File: config.mk
export PLATFORM = ihp-sg13g2
export DESIGN_NAME = sample_mux
export DESIGN_NICKNAME = d
export VERILOG_FILES = /design/src/rtl/sample_mux_pkg.sv /design/src/rtl/sample_mux_xfade_lerp.sv /design/src/rtl/sample_mux.sv
export SDC_FILE = /design/constraint.sdc
export NUM_CORES = 1
export LEC_CHECK = 0
export ABC_AREA = 1
export ABC_CLOCK_PERIOD_IN_PS = 1490
export BUFFER_PORTS_ARGS = -buffer_cell sg13g2_buf_1
export CAP_MARGIN = 5
export CORE_ASPECT_RATIO = 1.75
export CORE_UTILIZATION = 51
export DETAILED_ROUTE_END_ITERATION = 6
export PLACE_DENSITY = 0.95
export REMOVE_ABC_BUFFERS = 1
export SYNTH_ARGS = -nofsm -noshare
export SYNTH_HDL_FRONTEND = slang
export SYNTH_SLANG_ARGS = --single-unit
File: constraint.sdc
create_clock -name clk -period 1.49 [get_ports clk]
set_input_delay 0.298 -clock clk [delete_from_list [all_inputs] [get_ports clk]]
set_output_delay 0.298 -clock clk [all_outputs]
set_load 0.01 [all_outputs]
File: src/rtl/sample_mux_pkg.sv
// Shared definitions for sample_mux: FSM state encodings and default parameter values.
package sample_mux_pkg;

  typedef enum logic {
    ST_IDLE = 1'b0,
    ST_FADE = 1'b1
  } state_t;

  localparam int DEF_WIDTH     = 24;
  localparam int DEF_CHANNELS  = 4;
  localparam int DEF_RAMP_LOG2 = 4;

endpackage

File: src/rtl/sample_mux_xfade_lerp.sv
// xfade_lerp: combinational signed interpolator y = a + ((b - a) * s >>> RAMP_LOG2).
// Floor rounding; the result always lies between a and b, so the WIDTH-bit result is exact.
module xfade_lerp
  import sample_mux_pkg::*;
#(
  parameter int WIDTH     = DEF_WIDTH,
  parameter int RAMP_LOG2 = DEF_RAMP_LOG2
) (
  input  logic signed [WIDTH-1:0] a,
  input  logic signed [WIDTH-1:0] b,
  input  logic        [RAMP_LOG2:0] s,
  output logic signed [WIDTH-1:0] y
);

  localparam int PW = WIDTH + RAMP_LOG2 + 2;

  logic signed [WIDTH:0]  diff;
  logic signed [PW-1:0]   diff_x;
  logic signed [PW-1:0]   s_x;
  logic signed [PW-1:0]   a_x;
  logic signed [PW-1:0]   prod;

  assign diff   = $signed({b[WIDTH-1], b}) - $signed({a[WIDTH-1], a});
  assign diff_x = {{(PW-WIDTH-1){diff[WIDTH]}}, diff};
  // s is an unsigned step count; zero-extend so it stays non-negative in the signed product.
  assign s_x    = {{(PW-RAMP_LOG2-1){1'b0}}, s};
  assign a_x    = {{(PW-WIDTH){a[WIDTH-1]}}, a};
  assign prod   = diff_x * s_x;
  assign y      = WIDTH'(a_x + (prod >>> RAMP_LOG2));

endmodule

File: src/rtl/sample_mux.sv
// sample_mux: registered N-channel signed sample selector, one channel forwarded per strobe.
// Define SAMPLE_MUX_XFADE_EN to replace the hard switch with a 2^RAMP_LOG2-sample linear crossfade.
module sample_mux
  import sample_mux_pkg::*;
#(
  parameter  int WIDTH     = DEF_WIDTH,
  parameter  int CHANNELS  = DEF_CHANNELS,
  parameter  int RAMP_LOG2 = DEF_RAMP_LOG2,
  localparam int SELW      = $clog2(CHANNELS)
) (
  input  logic                         clk,
  input  logic                         reset,
  input  logic [CHANNELS*WIDTH-1:0]    in_data,
  input  logic                         in_valid,
  input  logic [SELW-1:0]              sel,
  output logic [WIDTH-1:0]             out_data,
  output logic                         out_valid,
  output logic                         busy
);

  localparam logic [SELW:0] CHAN_LIMIT = (SELW+1)'(CHANNELS);

  logic signed [WIDTH-1:0] chan [CHANNELS];

  for (genvar gi = 0; gi < CHANNELS; gi++) begin : g_unpack
    assign chan[gi] = in_data[gi*WIDTH +: WIDTH];
  end

  logic [SELW-1:0]         cur_reg, cur_next;
  logic [SELW-1:0]         sel_eff;
  logic signed [WIDTH-1:0] out_data_reg, out_data_next;
  logic                    out_valid_reg, out_valid_next;

  // Out-of-range requests collapse to the current channel, i.e. "no change".
  assign sel_eff = ({1'b0, sel} < CHAN_LIMIT) ? sel : cur_reg;

`ifdef SAMPLE_MUX_XFADE_EN
  localparam int STEPW = RAMP_LOG2 + 1;
  localparam logic [STEPW-1:0] STEP_ONE = STEPW'(1);
  localparam logic [STEPW-1:0] FADE_END = STEPW'(2**RAMP_LOG2);

  state_t                  state_reg, state_next;
  logic [SELW-1:0]         tgt_reg, tgt_next;
  logic [STEPW-1:0]        step_reg, step_next;
  logic                    busy_reg, busy_next;
  logic [STEPW-1:0]        step_inc;
  logic signed [WIDTH-1:0] lerp_b;
  logic [STEPW-1:0]        lerp_s;
  logic signed [WIDTH-1:0] lerp_y;

  assign step_inc = step_reg + STEP_ONE;
  // In IDLE the lerp pre-computes the first fade sample towards the requested channel.
  assign lerp_b   = (state_reg == ST_FADE) ? chan[tgt_reg] : chan[sel_eff];
  assign lerp_s   = (state_reg == ST_FADE) ? step_inc : STEP_ONE;

  xfade_lerp #(
    .WIDTH     (WIDTH),
    .RAMP_LOG2 (RAMP_LOG2)
  ) u_lerp (
    .a (chan[cur_reg]),
    .b (lerp_b),
    .s (lerp_s),
    .y (lerp_y)
  );

  always_ff @(posedge clk) begin
    if (reset) begin
      state_reg     <= ST_IDLE;
      cur_reg       <= '0;
      tgt_reg       <= '0;
      step_reg      <= '0;
      out_data_reg  <= '0;
      out_valid_reg <= 1'b0;
      busy_reg      <= 1'b0;
    end else begin
      state_reg     <= state_next;
      cur_reg       <= cur_next;
      tgt_reg       <= tgt_next;
      step_reg      <= step_next;
      out_data_reg  <= out_data_next;
      out_valid_reg <= out_valid_next;
      busy_reg      <= busy_next;
    end
  end

  always_comb begin
    state_next     = state_reg;
    cur_next       = cur_reg;
    tgt_next       = tgt_reg;
    step_next      = step_reg;
    out_data_next  = out_data_reg;
    out_valid_next = 1'b0;
    busy_next      = busy_reg;
    if (in_valid) begin
      out_valid_next = 1'b1;
      case (state_reg)
        ST_IDLE: begin
          if (sel_eff != cur_reg) begin
            tgt_next      = sel_eff;
            step_next     = STEP_ONE;
            out_data_next = lerp_y;
            state_next    = ST_FADE;
            busy_next     = 1'b1;
          end else begin
            out_data_next = chan[cur_reg];
            busy_next     = 1'b0;
          end
        end
        ST_FADE: begin
          step_next     = step_inc;
          out_data_next = lerp_y;
          busy_next     = 1'b1;
          // Last ramp sample equals in[tgt] exactly, so the handover is seamless.
          if (step_inc == FADE_END) begin
            cur_next   = tgt_reg;
            state_next = ST_IDLE;
          end
        end
        default: state_next = ST_IDLE;
      endcase
    end
  end

  assign busy = busy_reg;
`else
  always_ff @(posedge clk) begin
    if (reset) begin
      cur_reg       <= '0;
      out_data_reg  <= '0;
      out_valid_reg <= 1'b0;
    end else begin
      cur_reg       <= cur_next;
      out_data_reg  <= out_data_next;
      out_valid_reg <= out_valid_next;
    end
  end

  always_comb begin
    cur_next       = cur_reg;
    out_data_next  = out_data_reg;
    out_valid_next = 1'b0;
    if (in_valid) begin
      cur_next       = sel_eff;
      out_data_next  = chan[sel_eff];
      out_valid_next = 1'b1;
    end
  end

  // Hard-switch build never fades; RAMP_LOG2 only shapes the fade, so busy is constant 0.
  assign busy = (RAMP_LOG2 < 0);
`endif

  assign out_data  = out_data_reg;
  assign out_valid = out_valid_reg;

endmodule

File: ihp-sg13g2_excerpts/config.mk
# Excerpt of ihp-sg13g2/config.mk
# The design's config.mk overrides what is set with ?=.
export DONT_USE_CELLS += \
sg13g2_lgcp_1 \
sg13g2_sighold \
sg13g2_slgcp_1 \
sg13g2_dfrbp_2
export CORE_MARGIN ?= 17.5
export PLACE_DENSITY ?= 0.65
export MIN_ROUTING_LAYER    ?= Metal2
export MAX_ROUTING_LAYER    ?= Metal5
File: ihp-sg13g2_excerpts/tech.lef
# Excerpt of ihp-sg13g2/lef/sg13g2_tech.lef
LAYER Metal2
  TYPE ROUTING ;
  DIRECTION VERTICAL ;
  PITCH 0.48 ;
  WIDTH 0.20 ;
END Metal2
LAYER Metal3
  TYPE ROUTING ;
  DIRECTION HORIZONTAL ;
  PITCH 0.42 ;
  WIDTH 0.20 ;
END Metal3
LAYER Metal4
  TYPE ROUTING ;
  DIRECTION VERTICAL ;
  PITCH 0.48 ;
  WIDTH 0.20 ;
END Metal4
LAYER Metal5
  TYPE ROUTING ;
  DIRECTION HORIZONTAL ;
  PITCH 0.42 ;
  WIDTH 0.20 ;
END Metal5
# Excerpt of ihp-sg13g2/lef/sg13g2_stdcell.lef
SITE CoreSite
  CLASS CORE ;
  SIZE 0.48 BY 3.78 ;
END CoreSite
File: ihp-sg13g2_excerpts/setRC.tcl
# Excerpt of ihp-sg13g2/setRC.tcl
# Resistance in kohm and capacitance in pF, per um of wire. Final timing uses extracted values instead.
set_layer_rc -layer Metal2 -resistance 2.53519E-03 -capacitance 1.69121E-04
set_layer_rc -layer Metal3 -resistance 1.54329E-03 -capacitance 1.82832E-04
set_layer_rc -layer Metal4 -resistance 6.31424E-04 -capacitance 1.66454E-04
set_layer_rc -layer Metal5 -resistance 6.84051E-04 -capacitance 8.57431E-05
set_wire_rc -signal -resistance 2.07259E-03 -capacitance 1.73072E-04
set_wire_rc -clock -resistance 2.48603E-03 -capacitance 1.44812E-04
File: ihp-sg13g2_excerpts/cells.lib
/* An excerpt, not the whole library; the values are those that the flow read. Cells: for some kinds
   of gate, the type with the most instances after synthesis of the first run. It also covers part
   of the worst setup path after layout of the first run. Delay tables are given for some arcs of
   that path. Everything else is left out. */
/* ihp-sg13g2/lib/sg13g2_stdcell_typ_1p20V_25C.lib */
library (sg13g2_stdcell_typ_1p20V_25C) {
  delay_model : table_lookup;
  capacitive_load_unit (1,pf);
  leakage_power_unit : "1pW";
  time_unit : "1ns";
  voltage_unit : "1V";
  input_threshold_pct_fall : 50;
  input_threshold_pct_rise : 50;
  nom_temperature : 25;
  nom_voltage : 1.2;
  output_threshold_pct_fall : 50;
  output_threshold_pct_rise : 50;
  slew_lower_threshold_pct_fall : 20;
  slew_lower_threshold_pct_rise : 20;
  slew_upper_threshold_pct_fall : 80;
  slew_upper_threshold_pct_rise : 80;
  operating_conditions (sg13g2_stdcell_typ_1p20V_25C) {
    process : 1;
    temperature : 25;
    voltage : 1.2;
  }
  lu_table_template (TIMING_DELAY_7x7ds1) {
    variable_1 : input_net_transition;
    variable_2 : total_output_net_capacitance;
  }
  cell (sg13g2_buf_1) {
    area : 7.2576;
    pin (X) {
      direction : "output";
      function : "A";
      max_capacitance : 0.3;
      timing () {
        related_pin : "A";
        timing_sense : positive_unate;
        timing_type : combinational;
        cell_rise (TIMING_DELAY_7x7ds1) {
          index_1 ("0.0186, 0.0966, 0.174, 0.3294, 0.6408, 1.263, 2.5074");
          index_2 ("0.001, 0.0234, 0.039, 0.0648, 0.108, 0.18, 0.3");
          values ( \
            "0.0497009, 0.115315, 0.158891, 0.230819, 0.350969, 0.551218, 0.884669", \
            "0.0829743, 0.149228, 0.192875, 0.26469, 0.385024, 0.585176, 0.91895", \
            "0.103788, 0.170779, 0.214343, 0.286279, 0.406452, 0.606907, 0.940268", \
            "0.132908, 0.202704, 0.246186, 0.317797, 0.437829, 0.63809, 0.971759", \
            "0.172056, 0.249008, 0.292117, 0.363637, 0.483223, 0.683356, 1.01661", \
            "0.224761, 0.315172, 0.358203, 0.429152, 0.5489, 0.747993, 1.08054", \
            "0.295565, 0.406667, 0.45348, 0.525325, 0.64542, 0.845755, 1.1786" \
          );
        }
      }
    }
    pin (A) {
      direction : "input";
      capacitance : 0.00226339;
      rise_capacitance : 0.00229273;
      fall_capacitance : 0.00223405;
    }
  }
  cell (sg13g2_dfrbpq_1) {
    area : 48.9888;
    cell_leakage_power : 510.516;
    pin (Q) {
      direction : "output";
      function : "IQ";
      max_capacitance : 0.3;
    }
    pin (CLK) {
      direction : "input";
      capacitance : 0.00276968;
      rise_capacitance : 0.00296935;
      fall_capacitance : 0.00253673;
    }
    pin (D) {
      direction : "input";
      capacitance : 0.00141962;
      rise_capacitance : 0.00140953;
      fall_capacitance : 0.00142972;
    }
    pin (RESET_B) {
      direction : "input";
      capacitance : 0.00508666;
      rise_capacitance : 0.00509659;
      fall_capacitance : 0.00507838;
    }
    ff (IQ,IQN) {
      clear : "RESET_B'";
      clocked_on : "CLK";
      next_state : "D";
    }
  }
  cell (sg13g2_nand2_1) {
    area : 7.2576;
    cell_leakage_power : 81.2456;
    pin (Y) {
      direction : "output";
      function : "!(A*B)";
      max_capacitance : 0.3;
    }
    pin (A) {
      direction : "input";
      capacitance : 0.00288593;
      rise_capacitance : 0.00292764;
      fall_capacitance : 0.00284422;
    }
    pin (B) {
      direction : "input";
      capacitance : 0.00297812;
      rise_capacitance : 0.00309603;
      fall_capacitance : 0.0028602;
    }
  }
  cell (sg13g2_nand3_1) {
    area : 9.072;
    pin (Y) {
      direction : "output";
      function : "!(A*B*C)";
      max_capacitance : 0.3;
      timing () {
        related_pin : "B";
        timing_sense : negative_unate;
        timing_type : combinational;
        cell_rise (TIMING_DELAY_7x7ds1) {
          index_1 ("0.0186, 0.0966, 0.174, 0.3294, 0.6408, 1.263, 2.5074");
          index_2 ("0.001, 0.0234, 0.039, 0.0648, 0.108, 0.18, 0.3");
          values ( \
            "0.0295372, 0.0930953, 0.136422, 0.208544, 0.327595, 0.527243, 0.85908", \
            "0.057047, 0.136423, 0.18092, 0.252667, 0.372284, 0.571684, 0.903882", \
            "0.0721303, 0.171405, 0.220565, 0.294749, 0.414805, 0.614123, 0.946171", \
            "0.0919035, 0.226326, 0.287454, 0.373062, 0.500542, 0.702267, 1.03455", \
            "0.116275, 0.306293, 0.388494, 0.499949, 0.652717, 0.873069, 1.21365", \
            "0.142293, 0.409546, 0.527117, 0.676919, 0.880621, 1.15463, 1.53984", \
            "0.164137, 0.535143, 0.703779, 0.922972, 1.20536, 1.57533, 2.06682" \
          );
        }
      }
    }
    pin (A) {
      direction : "input";
      capacitance : 0.00287977;
      rise_capacitance : 0.00291574;
      fall_capacitance : 0.0028438;
    }
    pin (B) {
      direction : "input";
      capacitance : 0.00300949;
      rise_capacitance : 0.00311491;
      fall_capacitance : 0.00290407;
    }
    pin (C) {
      direction : "input";
      capacitance : 0.00297917;
      rise_capacitance : 0.00310025;
      fall_capacitance : 0.00285809;
    }
  }
  cell (sg13g2_o21ai_1) {
    area : 9.072;
    cell_leakage_power : 126.64;
    pin (Y) {
      direction : "output";
      function : "!((A1+A2)*B1)";
      max_capacitance : 0.3;
    }
    pin (A1) {
      direction : "input";
      capacitance : 0.00337155;
      rise_capacitance : 0.00346418;
      fall_capacitance : 0.00327892;
    }
    pin (A2) {
      direction : "input";
      capacitance : 0.0033406;
      rise_capacitance : 0.00352754;
      fall_capacitance : 0.00315366;
    }
    pin (B1) {
      direction : "input";
      capacitance : 0.00320963;
      rise_capacitance : 0.00329962;
      fall_capacitance : 0.00311964;
    }
  }
}
# == Cells and area after synthesis of the first run, for the excerpt's cell types ==
# synth_cell_usage
lib_cell,n,total_area_um2
nand2_1,100,725.8
nand3_1,48,435.5
dfrbpq_1,25,1224.7
o21ai_1,24,217.7
buf_1,5,36.3
types not in the excerpt (12),70,1005.2
all cells,272,3645.1

# == Worst setup path after layout of the first run, arc by arc ==
# With extracted wires. A load is pins plus wire; the timer also models wire resistance, so a delay can differ from the table's value at that load.
# layout_path_start
path_kind,input-to-reg
input_arrival_ns,0.2980
# layout_arcs
lib_cell,pins,edges,wire_delay_in_ns,input_slew_ns,fanout,output_load_pF,cell_delay_ns,out_arrival_ns
buf_1,A -> X,rise -> rise,0.0001,0.0001,4,0.0346,0.1381,0.4362
buf_2,A -> X,rise -> rise,0.0005,0.1463,8,0.0353,0.1626,0.5993
buf_1,A -> X,rise -> rise,0.0010,0.0833,3,0.0129,0.1122,0.7125
buf_1,A -> X,rise -> rise,0.0002,0.0616,8,0.0352,0.1667,0.8793
nand2_1,A -> Y,rise -> fall,0.0004,0.1490,1,0.0061,0.0908,0.9705
nand3_1,B -> Y,fall -> rise,0.0001,0.0665,1,0.0058,0.0621,1.0327
nand2_1,A -> Y,rise -> fall,0.0001,0.0612,1,0.0077,0.0736,1.1063
a21oi_2,A1 -> Y,fall -> rise,0.0001,0.0601,1,0.0020,0.0589,1.1653
# layout_path_end
t_arrival_ns,1.1653
required_time_ns,1.5750
slack_ns,0.4096

==> results by group, run 1 <==
Global route
  – Grt peak-use layer: Metal2
  – First-pass GRT wire length: 14,400 µm
  – GR Metal4 Demand/Resource: 0.000990
  – Initial antenna violation count: 0
  – Total Routing Usage GR: 0.0928
  – Number of global-route vias before repair: 2,101
  – Total gr overflow: 0
  – Metal3 Track Usage GR: 0.105
  – Metal2 usage: 0.284
  – Largest net degree at the start of global routing: 9

Placed design
  – Post-DP HPWL: between 8000 and 9000 µm
  – GP Congestion: 0.542
  – Pre-CTS WS: 0.210 ns
  – Placed insts: 428
  – Port bufs: 125

Timing
  – Skew final: 0 ns
  – Max-slew headroom: 0.920
  – Hold slack final: approximately 0.23 ns
  – Worst-Margin Slew: between 0.15 and 0.2 ns
  – Hold Vio Cnt, Final: 0
  – Setup TNS: 0 ns
  – Final WS setup: 0.410 ns
  – FMAX: 926 MHz
  – Final critical-path share of the clock period: 0.725
  – Final setup violation count: 0
  – RSZ-0062 raised after global routing: false
  – Slew Viols, Final: 0
  – Pins over their fanout limit: 0
  – Post-route minimum period: 1.08 ns

Power
  – Pwr/cell area: around 340 nW/µm²
  – Clock power frac: 0.183
  – Switching part of the total: 0.222
  – Internal power: 1210 µW
  – Psw: 347 µW
  – Final Total Pwr: roughly 1600 µW
  – Pleak: 0.166 µW
  – Sequential fraction of design power: 0.625
  – Logic gate share of total power: 0.192
  – VDD IR max: 4.00 mV

Clocking
  – Clock root buffer: buf_4
  – Postcts setup bufs: 0
  – CTS Buf Count: 5
  – CTS tree: done
  – Clock sink count: 25
  – CTS hold repair buffers: 0
  – Worst-Skew Late Latency: 0.20 ns
  – Clock transition at path regs: approximately 0.05 ns
  – H-tree depth: 2
  – Post-cts resize count: 0
  – CTS max path bufs: 2

Logic synthesis
  – Synth Instances: 272
  – Yosys warns: 1
  – Synth area leaders: dfrbpq_1 34%, nand2_1 20%, nand3_1 12%, buf_16 6.2%, nand2_2 6.0%
  – Synth unique cells: 17
  – Synth area leader: dfrbpq_1
  – Post-Syn Area: 3650 µm²
  – Yosys reg bits: 25
  – Yosys top cell area share: 0.336
  – Syn Area/Cell: 13.4 µm²
  – Sequential area share after synthesis: 0.336

Layout
  – Final-stage net count: around 540
  – Max reg flops: 24
  – Area growth syn-to-layout: 24.2%
  – Share of cells above drive strength 1: 0.0803
  – Post-Layout Cell Count: 436
  – # diodes: 0

Critical path
  – Crit path capture type: flip-flop
  – Top Family by Delay on Critical Path: buffers and inverters
  – Most Frequent Cell on Critical Path: buf_1
  – WS Path Type: input pin to flip-flop
  – CP Cell Sequence: buf_1, buf_2, buf_1, buf_1, nand2_1, nand3_1, nand2_1, a21oi_2
  – Critical Path Fanout Max: 8
  – CP Launch Type: input pin
  – Crit path largest cell delay: 0.17 ns
  – Crit path DAT: 1.17 ns
  – WP buf/inv: 4
  – Worst path slowest cell: buf_1
  – Data required, critical path: 1.57 ns

Drt
  – Final WL: 9570 µm
  – DR iter-0 viols: 144
  – Drt wl/cell: 21.9 µm
  – Metal4 Wirelength: 640 µm
  – Wl on Metal2: between 5000 and 6000 µm
  – DRC Markers: 0
  – Routed via count: 2,281
  – Final ANT Viol Nets: 0
  – Vias per Instance: roughly 5.2
  – First-pass DRT Iterations: 4
  – Metal3 wire length: approximately 3200 µm

Floorplan
  – Tapcells inserted: 0
  – Initial Util: 0.525
  – Width of the die: 98.9 µm
  – Die area: 14,500 µm²
  – Die height: 147 µm
  – Core ar.: 6950 µm²
  – # IOs: 127
  – Row count: 29

Outcome
  – Status: completed

Hold path
  – Hold Path Class: input pin to flip-flop

Flow run
  – Max_cap viols: 0
-- cell usage in the layout, fill, tap and decap left out --
master / Yosys / layout
a21oi_1: 19 / 19
dfrbpq_1: 25 / 25
nand2_1: 100 / 100
nor2b_1: 1 / 1
buf_2: 4 / 2
buf_1: 5 / 155
tielo: 1 / 1
inv_1: 0 / 3
tiehi: 1 / 25
nand3_1: 48 / 48
buf_4: 4 / 5
inv_8: 1 / 1
o21ai_1: 24 / 24
nand2_2: 20 / 20
a21oi_2: 5 / 5
inv_2: 2 / 2
-- power groups by stage --
stage,clock (µW),combinational (µW),sequential [µW]
floorplan,0,120,995
global placement,0,287,986
detailed placement,0,298,988
CTS,289,299,976
global route,313,336,979
finish,286,299,976
-- routing by layer --
metal   share of wire  vias to the layer above
Metal4          0.067                        0
Metal1              -                     1207
Metal2           0.60                      964
Metal3           0.33                      110
Metal5              0                        -
-- cells in the mapped netlist, drive strengths merged --
| master | instances |
|---|---|
| nand2 | 120 |
| nand3 | 48 |
| o21ai | 24 |
| dfrbpq | 25 |
| tielo | 1 |
| buf | 25 |
| a21oi | 24 |
| nor2b | 1 |
| tiehi | 1 |
| inv | 3 |
-- through the flow --
stage | cell area [µm²] | util
3_5_place_dp | 4440 | 0.639
6_report | 4530 | 0.652
3_3_place_gp | 4430 | 0.638
2_1_floorplan | 3300 | -
5_1_grt | 4530 | 0.652
4_1_cts | 4530 | 0.652
-- kinds of logic (layout without fill, tap and decap cells) --
group,after synthesis,after routing,synth area share
and+or+nand+nor,169,169,0.381
AOI/OAI and AO/OA,48,48,0.127
buffers and inverters,28,168,0.152
DFF,25,25,0.336
other,2,26,0.00398
-- cell type report --
class,instances,area (µm²)
Timing Repair Buffer,157,1140
Tie cell,26,189
Clock buffer,5,72.6
Clock inverter,3,16.3
Inverter,3,32.7
Fill cell,398,2420
Multi-Input combinational cell,217,1850
Sequential cell,25,1220
-- path summary, 6_finish.rpt --
kind                     start            to  slack [ns]  cells after the start
setup / recovery        sel[0]   out_data[3]        0.41                      8
hold / removal           reset     out_valid        0.23                      2
setup reg to reg   out_data[7]   out_data[7]        1.02                      2
hold reg to reg   out_data[11]  out_data[11]        0.32                      2
No activity file was read; power rests on OpenSTA's default activity.
==> run 2: changes to the inputs <==
Settings changed: ABC_CLOCK_PERIOD_IN_PS 1490 to 1100, CORE_UTILIZATION 51 to 47, PLACE_DENSITY 0.95 to 0.9.
Clock period 1.49 ns to 1.1 ns, I/O delays scaled along.
==> results by group, run 2 (same netlist as run 1, synthesis figures left out) <==
Outcome
  – Status: completed

Drt
  – Routed via count: 2,239 (-1.8%)
  – Final ANT Viol Nets: 0 (unchanged)
  – Vias per Instance: 5.11 (-2.3%)
  – DRC Markers: 0 (unchanged)
  – Drt wl/cell: 21.8 µm (-0.47%)
  – First-pass DRT Iterations: 4 (unchanged)
  – Metal3 wire length: 3130 µm (-1.6%)
  – Metal4 Wirelength: 400 µm (-38%)
  – DR iter-0 viols: 127 (-12%)
  – Final WL: 9570 µm (about the same)
  – Wl on Metal2: 6030 µm (+5.1%)

Layout
  – Most common cell after layout, fill and taps aside: buf_1
  – Post-Layout Cell Count: 438 (+0.46%)
  – Share of cells above drive strength 1: 0.103 (+0.0225)
  – Multi-input logic area: 1850 µm² (unchanged)
  – Area taken by flip-flops and latches: 1220 µm² (unchanged)
  – Max reg flops: 24 (unchanged)
  – Most frequent cells in the layout: 147 x buf_1, 100 x nand2_1, 48 x nand3_1
  – Final instance area: 4590 µm² (+1.4%)
  – Final-stage net count: 538 (+0.37%)
  – Area growth syn-to-layout: 25.9%
  – Fillers: 460 (+16%)
  – # diodes: 0 (unchanged)

Power
  – Psw: 462 µW (+33%)
  – VDD IR max: 7.53 mV (+88%)
  – Pwr/cell area: 461 nW/µm² (+34%)
  – Clock power frac: 0.179 (-0.004)
  – Sequential fraction of design power: 0.625 (about the same)
  – Internal power: 1650 µW (+36%)
  – Switching part of the total: 0.218 (-0.00395)
  – Pleak: 0.198 µW (+19%)
  – Logic gate share of total power: 0.196 (+0.004)

Floorplan
  – Tapcells inserted: 0 (unchanged)
  – Row count: 30 (+3.4%)
  – Die height: 152 µm (+3.2%)
  – Core ar.: 7510 µm² (+8.2%)
  – Initial Util: 0.485 (-0.0396)
  – Width of the die: 102 µm (+2.7%)
  – # IOs: 127 (unchanged)
  – Die area: 15,400 µm² (+6.0%)

Clocking
  – CTS tree: done
  – CTS Buf Count: 5 (unchanged)
  – Clock root buffer: buf_4
  – Postcts setup bufs: 0 (unchanged)
  – H-tree depth: 2 (unchanged)
  – Clock sink count: 25 (unchanged)
  – Post-cts resize count: 0 (unchanged)
  – CTS hold repair buffers: 0 (unchanged)
  – Worst-Skew Late Latency: 0.20 ns (about the same)
  – CTS max path bufs: 2 (unchanged)
  – Clock transition at path regs: 0.05 ns (about the same)

Placed design
  – Pre-CTS WS: -0.0409 ns (-0.251 ns)
  – Post-DP HPWL: 8370 µm (+0.36%)
  – Placed Area: 4500 µm² (+1.4%)
  – Placed insts: 430 (+0.47%)
  – Port bufs: 125 (unchanged)
  – GP Congestion: 0.556 (+2.5%)

Timing
  – Hold Vio Cnt, Final: 0 (unchanged)
  – Max-slew headroom: 0.923 (+0.00215)
  – FMAX: 1070 MHz
  – Pins over their fanout limit: 0 (unchanged)
  – RSZ-0062 raised after global routing: false
  – Final WS setup: 0.168 ns (-0.241 ns)
  – Final setup violation count: 0 (unchanged)
  – Post-route minimum period: around 0.93 ns
  – Worst-Margin Slew: 0.194 ns (-0.00539 ns)
  – Final critical-path share of the clock period: 0.847
  – Skew final: 0 ns (unchanged)
  – Slew Viols, Final: 0 (unchanged)

Global route
  – First-pass GRT wire length: 14,000 µm (-2.8%)
  – Number of global-route vias before repair: 2,053 (-2.3%)
  – Largest net degree at the start of global routing: 9 (unchanged)
  – Total Routing Usage GR: 0.0834 (-0.00932)
  – Initial antenna violation count: 0 (unchanged)
  – Total gr overflow: 0 (unchanged)

Hold path
  – Hold_sp: reset
  – Hold Path Class: input pin to flip-flop

Critical path
  – Worst r2r src: out_data[20]
  – CP Launch Type: input pin
  – WS Path Type: input pin to flip-flop
  – CP startpoint: sel[0]
  – Crit path capture type: flip-flop
  – Data required, critical path: 1.17 ns (-0.40 ns)
  – Crit path DAT: 1.00 ns (-0.17 ns)
  – Critical Path Fanout Max: 8 (unchanged)

Flow run
  – Max_cap viols: 0 (unchanged)
run 2: cell count changes in the layout (fill, tap and decap cells not counted):
cell / change
buf_8: +2
buf_1: -8
buf_2: +8
run 2: stage by stage:
step                hold WS (ns)  total power (µW)  TNS (ns)   util
detailed placement         0.316              1750    -0.109  0.599
global route               0.153              2210         0  0.611
CTS                        0.156              2130         0  0.611
global placement           0.306              1740         0  0.598
finish                     0.161              2120         0  0.611
floorplan                  0.273              1510         0      -
run 2: layer usage:
| metal | vias to the layer above | GRT usage | share of wire |
|---|---|---|---|
| Metal1 | 1217 | - | - |
| Metal2 | 952 | 0.266 | 0.63 |
| Metal3 | 70 | 0.0924 | 0.33 |
| Metal4 | 0 | 0 | 0.042 |
| Metal5 | - | 0 | 0 |
run 2: area by class of cell:
| class | instances | share of cell area |
|---|---|---|
| Sequential cell | 25 | 0.267 |
| Inverter | 3 | 0.00711 |
| Timing Repair Buffer | 159 | 0.262 |
| Tie cell | 26 | 0.0411 |
| Clock inverter | 3 | 0.00356 |
| Clock buffer | 5 | 0.0158 |
| Multi-Input combinational cell | 217 | 0.403 |
run 2: power by group through the flow:
stage	Clock (µW)	Sequential, µW	Combinational (µW)
finish	380	1320	415
floorplan	0	1350	163
global placement	0	1330	403
detailed placement	0	1340	414
global route	427	1320	463
CTS	390	1320	416
run 2: worst paths after layout:
check | end | depth (start not counted) | slack, ns
min reg2reg | out_data[9] | 2 | 0.33
max reg2reg | out_data[20] | 2 | 0.63
max | out_data[20] | 9 | 0.17
min | out_valid | 2 | 0.16
run 2: critical path, cell delays in order:
cell	delay (ns)
buf_1	0.07
buf_8	0.09
inv_8	0.03
buf_2	0.09
buf_1	0.20
nand2_1	0.10
nand3_1	0.05
nand2_1	0.07
a21oi_1	0.08
==> run 3: changes to the inputs <==
Settings changed: ABC_AREA 1 to 0, ABC_CLOCK_PERIOD_IN_PS 1100 to 800, CORE_UTILIZATION 47 to 41, PLACE_DENSITY 0.9 to 0.87.
Clock period 1.1 ns to 0.8 ns, I/O delays scaled along.
==> results by group, run 3 <==
Outcome
  – Status: completed

Logic synthesis
  – Predominant post-synthesis flop cell: dfrbpq_1
  – Yosys reg bits: 25 (unchanged)
  – Synth Instances: 140 (-49%)
  – Syn Area/Cell: 22.6 µm² (+69%)
  – Synth cell count leaders: 25 x dfrbpq_1, 25 x nor2b_1, 24 x mux4_1
  – Synth area leaders: dfrbpq_1 39%, mux4_1 29%, buf_16 7.2%, nor2b_1 7.2%, a21oi_1 6.6%
  – Yosys warns: 1 (unchanged)
  – Post-Syn Area: 3170 µm² (-13%)
  – Sequential area share after synthesis: 0.387 (+0.0508)
  – Yosys top cell area share: 0.387 (+0.0508)
  – Synth area leader: dfrbpq_1
  – Synth unique cells: 16 (-1)

Floorplan
  – Core ar.: 7460 µm² (-0.72%)
  – Tapcells inserted: 0 (unchanged)
  – # IOs: 127 (unchanged)
  – Width of the die: 101 µm (-0.14%)
  – Die area: 15,300 µm² (-0.30%)
  – Initial Util: 0.425 (-0.0607)
  – Die height: 151 µm (-0.17%)
  – Row count: 30 (unchanged)

Drt
  – Wl on Metal2: 5670 µm (-6.1%)
  – Final WL: 8570 µm (-10%)
  – Routed via count: 1,605 (-28%)
  – DR iter-0 viols: 80 (-37%)
  – DRC Markers: 0 (unchanged)
  – Drt wl/cell: 27.7 µm (+27%)
  – First-pass DRT Iterations: 4 (unchanged)
  – Metal4 Wirelength: 211 µm (-47%)
  – Metal3 wire length: 2690 µm (-14%)
  – Vias per Instance: 5.19 (+1.6%)
  – Final ANT Viol Nets: 0 (unchanged)

Global route
  – Total gr overflow: 0 (unchanged)
  – Number of global-route vias before repair: 1,661 (-19%)
  – Largest net degree at the start of global routing: 9 (unchanged)
  – Total Routing Usage GR: 0.0782 (-0.00528)
  – Initial antenna violation count: 0 (unchanged)
  – First-pass GRT wire length: 12,700 µm (-9.4%)

Clocking
  – Post-cts resize count: 0 (unchanged)
  – Clock transition at path regs: 0.05 ns (about the same)
  – H-tree depth: 2 (unchanged)
  – Postcts setup bufs: 0 (unchanged)
  – CTS hold repair buffers: 0 (unchanged)
  – CTS tree: done
  – CTS Buf Count: 5 (unchanged)
  – Clock sink count: 25 (unchanged)
  – Clock root buffer: buf_4
  – CTS max path bufs: 2 (unchanged)
  – Worst-Skew Late Latency: 0.19 ns (about the same)

Flow run
  – Max_cap viols: 0 (unchanged)

Placed design
  – Port bufs: 125 (unchanged)
  – Pre-CTS WS: -0.115 ns (-0.0741 ns)
  – GP Congestion: 0.561 (+0.94%)
  – Post-DP HPWL: 7650 µm (-8.5%)

Timing
  – Worst-Margin Slew: 0.175 ns (-0.0192 ns)
  – Max-slew headroom: 0.930 (+0.00765)
  – Skew final: 0 ns (unchanged)
  – Final setup violation count: 0 (unchanged)
  – Slew Viols, Final: 0 (unchanged)
  – Setup TNS: 0 ns (unchanged)
  – Post-route minimum period: 0.714 ns
  – Final critical-path share of the clock period: 0.892
  – Pins over their fanout limit: 0 (unchanged)
  – Hold Vio Cnt, Final: 0 (unchanged)
  – RSZ-0062 raised after global routing: false
  – FMAX: 1400 MHz
  – Final WS setup: 0.0864 ns (-0.0820 ns)

Critical path
  – Critical Path Fanout Max: 8 (unchanged)
  – Crit path capture type: flip-flop
  – WS Path Type: input pin to flip-flop
  – Crit path DAT: 0.79 ns (-0.21 ns)
  – Data required, critical path: 0.88 ns (-0.29 ns)
  – CP Launch Type: input pin

Hold path
  – Hold Path Class: input pin to flip-flop

Power
  – Pwr/cell area: 665 nW/µm² (+44%)
  – Pleak: 0.216 µW (+9.5%)
  – VDD IR max: 4.89 mV (-35%)

Layout
  – Fillers: 404 (-12%)
  – Area growth syn-to-layout: 39.5%
  – Most common cell after layout, fill and taps aside: buf_1
  – Most frequent cells in the layout: 139 x buf_1, 25 x nor2b_1, 25 x dfrbpq_1, 25 x tiehi, 24 x mux4_1
  – Share of cells above drive strength 1: 0.0680 (-0.0348)
  – # diodes: 0 (unchanged)
  – Max reg flops: 24 (unchanged)
  – Final-stage net count: 409 (-24%)
-- run 3: logic make-up (layout without fill, tap and decap cells) --
logic type / count (synthesis) / in the layout / synth area share
AND/OR/NAND/NOR: 49 / 49 / 0.128
flip-flops: 25 / 25 / 0.387
other: 2 / 26 / 0.00458
AO/OA/AOI/OAI: 24 / 24 / 0.0705
multiplexers: 24 / 24 / 0.289
buffers and inverters: 16 / 161 / 0.121
-- run 3: report_power, final --
group	switching, µW	internal, µW
clock	275	243
sequential	22.1	1780
combinational	249	369
total	546	2390
-- run 3: routing by layer --
metal   up-vias  part of all wire  GRT usage
Metal3       44              0.31     0.0839
Metal2      699              0.66      0.252
Metal5        -                 0          0
Metal4        0             0.025          0
Metal1      862                 -          -
-- run 3: final cells by class --
class | instances | area, µm² | area share
flip-flops and latches | 25 | 1220 | 0.277
multi-input cells | 97 | 1540 | 0.349
tie cells | 26 | 189 | 0.0427
clock inverters | 3 | 16.3 | 0.00370
clock buffers | 5 | 72.6 | 0.0164
repair buffers | 153 | 1370 | 0.311
-- run 3: critical path: stages --
cell and delay, ns:
buf_1 0.07, buf_8 0.09, buf_8 0.10, mux4_1 0.23
a21oi_1 0.10, nor2_1 0.04
-- run 3: worst paths after layout --
| check | start | endpoint | slack (ns) | depth (start not counted) |
|---|---|---|---|---|
| worst max-delay path | sel[0] | out_data[3] | 0.09 | 6 |
| worst min-delay path | reset | out_data[11] | 0.19 | 2 |
| worst min register to register | out_data[5] | out_data[5] | 0.35 | 3 |
| worst max register to register | out_data[13] | out_data[13] | 0.26 | 3 |
-- run 3: metrics by stage --
step                power (µW)  instance area (µm²)   util  std cells  hold WS [ns]
floorplan                 2080                 2960      -        148         0.213
global placement          2420                 4330  0.581        301         0.330
detailed placement        2440                 4330  0.581        301         0.335
CTS                       2960                 4420  0.592        309         0.178
global route              3060                 4420  0.592        309         0.188
finish                    2940                 4420  0.592        309         0.185
